<file path="src/rtl/sar_adc_scan.sv">
// sar_adc_scan: multi-channel successive-approximation ADC controller.
// Drives the analog mux select and the R-2R DAC code, and reads the external
// comparator once per bit. It supports single-shot conversions and a continuous
// round-robin scan. Each result is passed on through a one-entry valid/ready
// output register.
module sar_adc_scan #(
    parameter int WIDTH  = 8,
    parameter int NUM_CH = 4,
    parameter int SETTLE = 2,
    localparam int CH_W  = (NUM_CH > 1) ? $clog2(NUM_CH) : 1
) (
    input  logic             clk_i,
    input  logic             rst_i,
    input  logic             start_i,
    input  logic [CH_W-1:0]  ch_i,
    input  logic             cont_i,
    input  logic             comp_i,
    output logic [WIDTH-1:0] dac_o,
    output logic [CH_W-1:0]  mux_sel_o,
    output logic             busy_o,
    output logic             res_valid_o,
    input  logic             res_ready_i,
    output logic [WIDTH-1:0] res_data_o,
    output logic [CH_W-1:0]  res_ch_o
);

    // The settle counter only has to hold SETTLE-1.
    localparam int              CNT_W      = (SETTLE > 1) ? $clog2(SETTLE) : 1;
    localparam logic [CNT_W-1:0] CNT_RELOAD = CNT_W'(SETTLE - 1);
    localparam logic [WIDTH-1:0] MSB_MASK   = {1'b1, {(WIDTH - 1){1'b0}}};
    localparam logic [CH_W-1:0]  LAST_CH    = CH_W'(NUM_CH - 1);
    // One extra bit lets NUM_CH be compared against any ch_i value without overflow.
    localparam logic [CH_W:0]    NUM_CH_EXT = (CH_W + 1)'(NUM_CH);

    typedef enum logic [1:0] {
        S_IDLE = 2'd0,
        S_CONV = 2'd1,
        S_DONE = 2'd2
    } state_t;

    state_t           state_q, state_d;
    logic [WIDTH-1:0] mask_q, mask_d;
    logic [WIDTH-1:0] result_q, result_d;
    logic [CNT_W-1:0] cnt_q, cnt_d;
    logic [CH_W-1:0]  mux_sel_q, mux_sel_d;
    logic [CH_W-1:0]  scan_q, scan_d;
    logic             res_valid_q, res_valid_d;
    logic [WIDTH-1:0] res_data_q, res_data_d;
    logic [CH_W-1:0]  res_ch_q, res_ch_d;

    logic             accept;
    logic [CH_W-1:0]  acc_ch;
    logic             load;

    // Next channel of the round-robin scan. It wraps after the last valid channel,
    // not at the power of two.
    function automatic logic [CH_W-1:0] next_scan(input logic [CH_W-1:0] ch);
        return (ch == LAST_CH) ? '0 : ch + 1'b1;
    endfunction

    // Keep the trial bit when the input is at or above the trial DAC voltage.
    function automatic logic [WIDTH-1:0] decide_bit(input logic [WIDTH-1:0] res,
                                                    input logic [WIDTH-1:0] mask,
                                                    input logic             comp);
        return comp ? (res | mask) : res;
    endfunction

    // A single-shot request is valid only for a channel that exists.
    function automatic logic ch_in_range(input logic [CH_W-1:0] ch);
        return {1'b0, ch} < NUM_CH_EXT;
    endfunction

    // Next-state logic for the FSM, the SAR datapath and the output register.
    always_comb begin
        state_d     = state_q;
        mask_d      = mask_q;
        result_d    = result_q;
        cnt_d       = cnt_q;
        mux_sel_d   = mux_sel_q;
        scan_d      = scan_q;
        res_valid_d = res_valid_q;
        res_data_d  = res_data_q;
        res_ch_d    = res_ch_q;
        accept      = 1'b0;
        acc_ch      = '0;
        load        = 1'b0;

        case (state_q)
            S_IDLE: begin
                // Continuous scan wins over a single-shot request.
                if (cont_i) begin
                    accept = 1'b1;
                    acc_ch = scan_q;
                    scan_d = next_scan(scan_q);
                end else if (start_i && ch_in_range(ch_i)) begin
                    accept = 1'b1;
                    acc_ch = ch_i;
                end
                if (accept) begin
                    mux_sel_d = acc_ch;
                    mask_d    = MSB_MASK;
                    result_d  = '0;
                    cnt_d     = CNT_RELOAD;
                    state_d   = S_CONV;
                end
            end
            S_CONV: begin
                if (cnt_q != '0) begin
                    cnt_d = cnt_q - 1'b1;
                end else begin
                    // The last settle cycle of the bit: sample the comparator and move on.
                    result_d = decide_bit(result_q, mask_q, comp_i);
                    mask_d   = mask_q >> 1;
                    cnt_d    = CNT_RELOAD;
                    if (mask_q[0]) begin
                        state_d = S_DONE;
                    end
                end
            end
            S_DONE: begin
                // Hand off only when the output slot is free or is being drained this cycle.
                if (!res_valid_q || res_ready_i) begin
                    load    = 1'b1;
                    state_d = S_IDLE;
                end
            end
            default: begin
                state_d = S_IDLE;
            end
        endcase

        if (load) begin
            res_data_d  = result_q;
            res_ch_d    = mux_sel_q;
            res_valid_d = 1'b1;
        end else if (res_valid_q && res_ready_i) begin
            res_valid_d = 1'b0;
        end
    end

    // FSM state register.
    always_ff @(posedge clk_i) begin
        if (rst_i) begin
            state_q <= S_IDLE;
        end else begin
            state_q <= state_d;
        end
    end

    // Datapath and output registers. A reset clears everything, including any buffered result.
    always_ff @(posedge clk_i) begin
        if (rst_i) begin
            mask_q      <= '0;
            result_q    <= '0;
            cnt_q       <= '0;
            mux_sel_q   <= '0;
            scan_q      <= '0;
            res_valid_q <= 1'b0;
            res_data_q  <= '0;
            res_ch_q    <= '0;
        end else begin
            mask_q      <= mask_d;
            result_q    <= result_d;
            cnt_q       <= cnt_d;
            mux_sel_q   <= mux_sel_d;
            scan_q      <= scan_d;
            res_valid_q <= res_valid_d;
            res_data_q  <= res_data_d;
            res_ch_q    <= res_ch_d;
        end
    end

    // While converting, the DAC shows the trial code. In DONE and IDLE mask_q is zero,
    // so the DAC holds the final code.
    assign dac_o       = result_q | mask_q;
    assign mux_sel_o   = mux_sel_q;
    assign busy_o      = (state_q != S_IDLE);
    assign res_valid_o = res_valid_q;
    assign res_data_o  = res_data_q;
    assign res_ch_o    = res_ch_q;

endmodule

</file>
<file path="config.mk">
export PLATFORM = asap7
export DESIGN_NAME = sar_adc_scan
export DESIGN_NICKNAME = d
export VERILOG_FILES = /design/src/rtl/sar_adc_scan.sv
export SDC_FILE = /design/constraint.sdc
export NUM_CORES = 1
export LEC_CHECK = 0
export ABC_CLOCK_PERIOD_IN_PS = 190
export CAP_MARGIN = 25
export CORE_MARGIN = 0.5
export CORE_UTILIZATION = 50
export CORNER = BC
export DETAILED_ROUTE_END_ITERATION = 10
export DONT_BUFFER_PORTS = 1
export PLACE_DENSITY_LB_ADDON = 0.25
export SYNTH_ARGS = -nofsm -noshare
export SYNTH_HDL_FRONTEND = slang
export SYNTH_SLANG_ARGS = --single-unit
</file>
<file path="constraint.sdc">
# times in ps, capacitances in fF
create_clock -name clk_i -period 190 [get_ports clk_i]
set_clock_uncertainty 15 [all_clocks]
set_input_delay 38 -clock clk_i [delete_from_list [all_inputs] [get_ports clk_i]]
set_output_delay 38 -clock clk_i [all_outputs]
set_load 1 [all_outputs]
</file>
======== Yosys cells after proc, flatten, opt, wreduce, memory -nomap -nowiden ========
Cells that the tools add are included.
word-level totals
  input port bits ......................... 8
  register bits ........................... 34
  word-level logic and storage cells ...... 58
  output and inout port bits .............. 22
operators by class
  bitwise gates (word level) .............. 1
  muxes and demuxes ....................... 25
  add/sub/neg operators ................... 2
  reductions and logical operators ........ 13
  equality and inequality tests ........... 8
operators by type and width
  cell                                            number
  two-way mux 8 bit                               5
  case mux 8 bit (2 select lines)                 2
  two-way mux 2 bit                               7
  != test 2 bit (second input constant)           5
  two-way mux 1 bit                               9
  bitwise OR 8 bit                                1
  AND reduction 4 bit                             2
  case mux 2 bit (3 select lines)                 1
  AND reduction 2 bit                             3
  nonzero test 2 bit                              3
  == test 2 bit (second input constant)           2
  AND reduction 3 bit                             1
  adder 2 x 1 -> 2 bit (second input constant)    1
  == test 2 x 1 -> 1 bit (second input constant)  1
  zero test 2 bit                                 1
  case mux 1 bit (2 select lines)                 1
  logical AND 1 bit                               1
  zero test 1 bit                                 1
  logical OR 1 bit                                1
  subtractor 1 bit (second input constant)        1

======== Depth between registers and ports, before layout ========
Gate-level depths: netlist of the first run.
  depth in word-level cells ............... 5
  mapped depth ............................ 5

======== Worst setup path before layout of the first run ========
No wires, ideal clock.
  path type ............................... register -> register
  start point ............................. reg state_q[0]
  end point ............................... reg result_q[3]
  path buffers ............................ 2
  period minus slack after synthesis ...... 155.6 ps
  path slack .............................. 34.4 ps
  data arrival time ....................... 125.5 ps
  cell stages (with the launch flop) ...... 6
  cells stage by stage .................... DFFHQNx1 BUFx6f OA211x2 BUFx6f NOR2x1 OA21x2
on the way
  word-level cells in the longest chain between the ends .. 3
  elaborated cells between the ends (all ways) .. 8
  those cells by class .................... eq/ne: 4; mux: 1; reduce/logical: 3
ends and longest elaborated chain
  item                                                                  line  RTL
  start, declared                                                       41    state_t state_q, state_d;
  start signal, assigned                                                146   state_q <= state_d;
  == test 2 x 1 -> 1 bit / zero test 2 bit (equally long branches)      88    case (state_q)
  != test 2 bit (no line) / nonzero test 2 bit (equally long branches)  -
  AND reduction 4 bit (no line)                                         -
  end signal, assigned                                                  163   result_q <= result_d;
  end, declared                                                         43    logic [WIDTH-1:0] result_q, result_d;
Several ways; a longest one is shown, not always the timed one.
A chain may end at the register's enable or synchronous reset.

======== Worst setup path after layout of the first run ========
  start point ............................. reg state_q[0]
  end point ............................... out busy_o
on the way
  word-level cells in the longest chain between the ends .. 1
ends and longest elaborated chain
  item                line  RTL
  nonzero test 2 bit  177   assign busy_o = (state_q != S_IDLE);
  end, declared       20    output logic busy_o,
Every way passes these cells.

==> results of run 1 <==
[cells in the mapped netlist (3+ instances only)]
| master | count | area [um^2] |
|---|---|---|
| AND5x1 | 8 | 0.933 |
| BUFx2 | 10 | 0.729 |
| NAND2x1 | 11 | 0.962 |
| NOR2x1 | 16 | 1.40 |
| AO32x1 | 7 | 0.816 |
| DFFHQNx1 | 34 | 9.91 |
| INVx1 | 25 | 1.09 |
| AND3x1 | 3 | 0.262 |
| OA21x2 | 16 | 1.63 |
| AOI21x1 | 3 | 0.350 |
| BUFx6f | 3 | 0.437 |
| AND4x1 | 10 | 1.02 |
| AOI211x1 | 10 | 1.75 |
| OA31x2 | 3 | 0.656 |
[power groups by stage]
stage | sequential [uW] | combinational, uW | clock (uW)
3_5_place_dp | 294 | 48.2 | 0
6_report | 283 | 56.3 | 205
4_1_cts | 283 | 52.4 | 207
3_3_place_gp | 293 | 47.5 | 0
2_1_floorplan | 291 | 55.8 | 0
5_1_grt | 283 | 58.7 | 216
[stage by stage]
step / std cells / setup slack, ps
after detailed placement: 212 / 19.9
after floorplan: 173 / 34.4
after CTS: 221 / 9.14
after global placement: 212 / 24.5
final: 226 / 9.66
after global routing: 226 / 3.88
[worst min path at each step]
stage	to	startpoint	depth (start not counted)	slack, ps
after floorplan	res_data_o[7]	res_data_o[7]	1	24
after global placement	cnt_q	rst_i	1	20
after detailed placement	cnt_q	rst_i	1	20
after CTS	mux_sel_o[0]	ch_i[0]	2	0.3
after global routing	result_q[5]	comp_i	2	0.04
final	result_q[5]	comp_i	2	2
[cell type report]
class / instances / area (um^2)
clock buffer: 7 / 0.831
clock inverter: 1 / 0.0729
fill: 256 / 20.5
inverter: 27 / 1.25
multi-input combinational: 98 / 11.1
sequential: 34 / 9.91
tap: 50 / 1.46
timing repair buffer: 9 / 0.758
[critical path, cell delays in order, from the launching register on]
cell and delay [ps]:
DFFHQNx1 47, BUFx6f 24, NAND2x1 18
[metal layers]
| layer | wire (um) | vias to the layer above | GRT usage, % |
|---|---|---|---|
| M7 | 0 | - | 0 |
| M6 | 0 | 0 | 0 |
| M5 | 15 | 0 | 2.87 |
| M4 | 35 | 23 | 3.99 |
| M3 | 193 | 71 | 16.2 |
| M2 | 141 | 790 | 16.6 |
| M1 | - | 604 | - |
[registers in the layout, indices dropped and copies added (netlist names)]
| register | flops |
|---|---|
| mask_q | 8 |
| res_data_o | 8 |
| result_q | 8 |
| mux_sel_o | 2 |
| res_ch_o | 2 |
| scan_q | 2 |
| state_q | 2 |
| cnt_q | 1 |
| res_valid_o | 1 |
[cell families (layout without fill, tap and decap cells)]
| family | count (synthesis) | count (layout) | synth area share, % |
|---|---|---|---|
| simple gates | 53 | 53 | 22.2 |
| flops | 34 | 34 | 42.1 |
| xor+xnor | 1 | 1 | 0.681 |
| buf+inv | 41 | 44 | 10.7 |
| compound gates | 44 | 44 | 24.3 |
==> flow_metrics.env, run 1 <==
export IMPL_slew_violations=0
export IMPL_final_min_clock_period_ps=180
export IMPL_placed_area_um2=24.1
export IMPL_clk_pin_slew_ps=24
export IMPL_power_uw=544
export IMPL_io_buffers=0
export IMPL_r2r_start="state_q[1]"
export IMPL_numClockSinks=34
export IMPL_insertion_delay_ps=38
export IMPL_relSlewSlack_pct=74.4
export IMPL_r2r_end="res_data_o[4]"
export IMPL_rows=25
export IMPL_combinationalPowerShare_pct=10.4
export IMPL_gp_congestion=0.483
export IMPL_async_reset_ff_share_pct=0
export IMPL_synth_area_um2=23.5
export IMPL_max_clock_path_buffers=2
export IMPL_drive_gt1_share_pct=25.0
export IMPL_ys_types=26
export IMPL_drv_cap=0
export IMPL_cts_hold_buf=1
export IMPL_max_freq_mhz=5550
export IMPL_tightest_slew_ps=81.8
export IMPL_crit_type="flop to primary output"
export IMPL_p_switching_uw=135
export IMPL_drc=0
export IMPL_hold_viol_final=0
export IMPL_dieArea_um2=61.8
export IMPL_finalNetCount=183
export IMPL_first_pass_iters=2
export IMPL_fin_util_pct=55.3
export IMPL_cp_required_ps=137
export IMPL_hp_class="primary input to flop"
export IMPL_setup_viol_count_final=0
export IMPL_diodes=0
export IMPL_syn_instance_count=173
export IMPL_ir_worst_vdd_uv=4270
export IMPL_swShare_pct=24.9
export IMPL_core_area_um2=45.9
export IMPL_p_per_area_nw_per_um2=21400
export IMPL_start_util_pct=51.3
export IMPL_endpoint_kind="primary output"
export IMPL_cts_htree_levels=2
export IMPL_leakage_uw=0.0137
export IMPL_cts_tree="done"
export IMPL_startpoint="state_q[0]"
export IMPL_rsz0062_at_grt="no"
export IMPL_outcome="complete, no violations"
export IMPL_ys_seq_elements=34
export IMPL_first_iter_violations=43
export IMPL_worstSetupEndpoint="busy_o"
export IMPL_vias=1488
export IMPL_grt_first_pass_wirelength_um=602
export IMPL_p_int_uw=408
export IMPL_root_buffer="BUFx2"
export IMPL_rrSetupSlack_ps=22
export IMPL_postRouteAntennaNets=0
export IMPL_fp_dieW_um=7.86
export IMPL_final_common_cell="DFFHQNx1"
export IMPL_grt_pass1_vias=1310
export IMPL_ioPinCount=30
export IMPL_tns_ps=0
export IMPL_start_kind="flop"
export IMPL_stdcell_area_um2=25.4
export IMPL_dp_hpwl_um=280
export IMPL_r2r_cells=4
export IMPL_clkPwrFrac_pct=37.6
export IMPL_whs_ps=2.20
export IMPL_post_cts_setup_buffer_count=0
export IMPL_routed_wl_um=386
export IMPL_yosysSeqAreaShare_pct=42.1
export IMPL_ys_warn_count=1
export IMPL_pwr_share_seq_pct=52.0
export IMPL_period_share_pct=94.9
export IMPL_syn_num_nets=181
export IMPL_syn_avg_cell_area_um2=0.136
export IMPL_grt_start_max_net_pins=20
export IMPL_area_growth_pct=7.92
export IMPL_post_cts_resized=0
export IMPL_cts_made_buffers=5
export IMPL_synth_ff_type="DFFHQNx1"
export IMPL_wire_per_inst_um=1.71
export IMPL_groute_usage_overall_pct=8.13
export IMPL_drt_vias_per_instance=6.58
export IMPL_die_h_um=7.86
export IMPL_path_max_fanout=17
export IMPL_gr_total_overflow=0
export IMPL_layout_common_cells="DFFHQNx1 (34), INVx1 (25), NOR2x1 (16), OA21x2 (16)"
export IMPL_crit_arrival_ps=127
Note: power is estimated with default switching activity, not from simulation.
==> inputs of run 2 (changes only) <==
--- a/config.mk
+++ b/config.mk
@@ -5,6 +5,7 @@
 export SDC_FILE = /design/constraint.sdc
 export NUM_CORES = 1
 export LEC_CHECK = 0
+export ABC_AREA = 1
 export ABC_CLOCK_PERIOD_IN_PS = 190
 export CAP_MARGIN = 25
 export CORE_MARGIN = 0.5
--- a/constraint.sdc
+++ b/constraint.sdc
@@ -3,4 +3,4 @@
 set_clock_uncertainty 15 [all_clocks]
 set_input_delay 38 -clock clk_i [delete_from_list [all_inputs] [get_ports clk_i]]
 set_output_delay 38 -clock clk_i [all_outputs]
-set_load 1 [all_outputs]
+set_load 10 [all_outputs]
==> run 2 against run 1 <==
- synthesized cell count is 9.2% higher
- highest routed layer unchanged
- flip-flop and latch count unchanged
- cell count grew 13%
==> flow_metrics.env, run 2 <==
export IMPL_outcome="complete, no violations"
export IMPL_ioPinCount=30
export IMPL_ys_types=21
export IMPL_drt_vias_per_instance=5.83
export IMPL_syn_avg_cell_area_um2=0.129
export IMPL_leakage_uw=0.0149
export IMPL_slew_violations=0
export IMPL_cp_top_family="flip-flops"
export IMPL_crit_type="flop to primary output"
export IMPL_root_buffer="BUFx2"
export IMPL_syn_instance_count=189
export IMPL_worstSetupEndpoint="dac_o[7]"
export IMPL_rrSetupSlack_ps=8
export IMPL_start_kind="flop"
export IMPL_synth_ff_type="DFFHQNx1"
export IMPL_cpMaxStageDelayCell="DFFHQNx1"
export IMPL_synth_commonest_cells="DFFHQNx1 (34), INVx1 (31), NOR2x1 (31), NAND2x1 (20), AOI21x1 (17)"
export IMPL_postRouteAntennaNets=0
export IMPL_clk_pin_slew_ps=24
export IMPL_period_share_pct=97.5
export IMPL_place_inst=239
export IMPL_p_per_area_nw_per_um2=22400
export IMPL_endpoint_kind="primary output"
export IMPL_drc=0
export IMPL_ys_warn_count=1
export IMPL_path_buf_inv=0
export IMPL_relSlewSlack_pct=70.5
export IMPL_first_iter_violations=8
export IMPL_r2r_cells=8
export IMPL_first_pass_iters=2
export IMPL_hold_depth=3
export IMPL_vias=1486
export IMPL_synth_area_um2=24.4
export IMPL_ys_top_cells_by_area="DFFHQNx1 (41%), NOR2x1 (11%), AOI21x1 (8.1%)"
export IMPL_wl_m4_um=28
export IMPL_finalNetCount=213
export IMPL_grt_pass1_vias=1473
export IMPL_cts_htree_levels=2
export IMPL_start_util_pct=52.2
export IMPL_instances_no_fill=255
export IMPL_cp_num_cells=1
export IMPL_final_min_clock_period_ps=185
export IMPL_groute_usage_overall_pct=8.10
export IMPL_drive_gt1_share_pct=21.5
export IMPL_yosysMostFrequentCell="DFFHQNx1"
export IMPL_yosysSeqAreaShare_pct=40.7
export IMPL_diodes=0
export IMPL_whs_ps=1.82
export IMPL_rsz0062_at_grt="no"
export IMPL_stdcell_area_um2=27.2
export IMPL_fp_dieW_um=7.98
export IMPL_max_clock_path_buffers=2
export IMPL_yosys_area_top_type_share_pct=40.7
export IMPL_syn_num_nets=197
export IMPL_hp_class="primary input to flop"
export IMPL_tns_ps=0
export IMPL_routed_wl_um=379
export IMPL_tightest_slew_ps=94.6
export IMPL_gr_total_overflow=0
export IMPL_m2_length_um=143
export IMPL_wl_m3_um=186
export IMPL_ys_seq_elements=34
export IMPL_hold_viol_final=0
export IMPL_grt_start_max_net_pins=24
export IMPL_layout_common_cells="DFFHQNx1 (32), INVx1 (31), NOR2x1 (31), NAND2x1 (20), AOI21x1 (17)"
export IMPL_async_reset_ff_share_pct=0
export IMPL_placed_area_um2=25.9
export IMPL_cts_made_buffers=5
export IMPL_critPathMaxStageDelay_ps=49
export IMPL_io_buffers=0
export IMPL_final_common_cell="DFFHQNx1"
export IMPL_gp_congestion=0.503
export IMPL_r2r_end="res_data_o[4]"
export IMPL_wire_per_inst_um=1.49
export IMPL_drv_cap=0
export IMPL_max_freq_mhz=5400
export IMPL_r2r_start="state_q[1]"
export IMPL_cp_required_ps=137
export IMPL_cts_tree="done"
export IMPL_startpoint="mask_q[7]"
export IMPL_die_h_um=7.98
export IMPL_crit_arrival_ps=132
export IMPL_rows=25
export IMPL_dieArea_um2=63.7
export IMPL_insertion_delay_ps=37
export IMPL_dp_hpwl_um=284
export IMPL_synth_top_cell_by_area="DFFHQNx1"
export IMPL_ir_worst_vdd_uv=4690
export IMPL_numClockSinks=34
export IMPL_path_max_fanout=3
export IMPL_core_area_um2=46.7
export IMPL_setup_viol_count_final=0
export IMPL_grt_first_pass_wirelength_um=660
export IMPL_area_growth_pct=11.7
export IMPL_path_cells="NAND2x1"
run 2: cell types whose count changed in the layout (fill, tap and decap cells not counted), sizes merged, moves of 5 or more:
cell / previous run / this run
NOR2: 16 / 33
AO32: 7 / 0
NAND2: 11 / 24
INV: 28 / 33
AND5: 8 / 0
BUF: 16 / 23
AOI21: 3 / 17
OA21: 16 / 10
OAI21: 1 / 11
AND4: 10 / 0
run 2: timing repair:
action | in CTS | in global routing
hold buffers | 6 | 0
pin swaps | 0 | 0
setup buffers | 3 | 0
resized for setup | 0 | 1
setup endpoints to repair | 1 | 1
hold endpoints to repair | 24 | 0
run 2: area by class of cell:
class / count / area [um^2]
clock buffers: 7 / 0.554
fillers: 258 / 19.4
inverters: 33 / 1.49
multi-input cells: 115 / 12.4
flip-flops and latches: 34 / 9.94
well taps: 50 / 1.46
repair buffers: 16 / 1.40
run 2: worst min-delay path by stage:
stage,from,endpoint,slack (ps)
floorplan,res_data_o[3],res_data_o[3],24
global placement,rst_i,res_valid_o,19
detailed placement,rst_i,res_valid_o,20
CTS,cont_i,mux_sel_o[1],1
global route,cont_i,mux_sel_o[1],0.09
finish,cont_i,mux_sel_o[1],2
run 2: per-stage QoR:
step	setup WS [ps]	total power [uW]	utilization (%)
6_report	4.84	609	58.3
5_1_grt	0.0774	626	58.3
3_5_place_dp	8.38	466	55.6
4_1_cts	4.17	610	58.3
3_3_place_gp	13.7	464	55.6
2_1_floorplan	1.60	456	-
run 2: cells by family (layout without fill, tap and decap cells):
family / count (synthesis) / count (layout) / synth area share [%]
flip-flops: 34 / 34 / 40.7
AND/OR/NAND/NOR: 63 / 63 / 24.4
AO/OA/AOI/OAI: 52 / 52 / 26.3
buffers and inverters: 40 / 56 / 8.56
run 2: power by group:
part | switching (uW) | total, uW | internal, uW
logic | 119 | 162 | 43.4
registers | 14.0 | 306 | 291
clock network | 85.9 | 141 | 54.8
run 2: metal layers:
| metal | global-route usage, % | share of wire [%] |
|---|---|---|
| M5 | 3.54 | 5.3 |
| M7 | 0 | 0 |
| M6 | 0 | 0 |
| M3 | 15.6 | 49 |
| M2 | 16.8 | 38 |
| M4 | 3.63 | 7.4 |
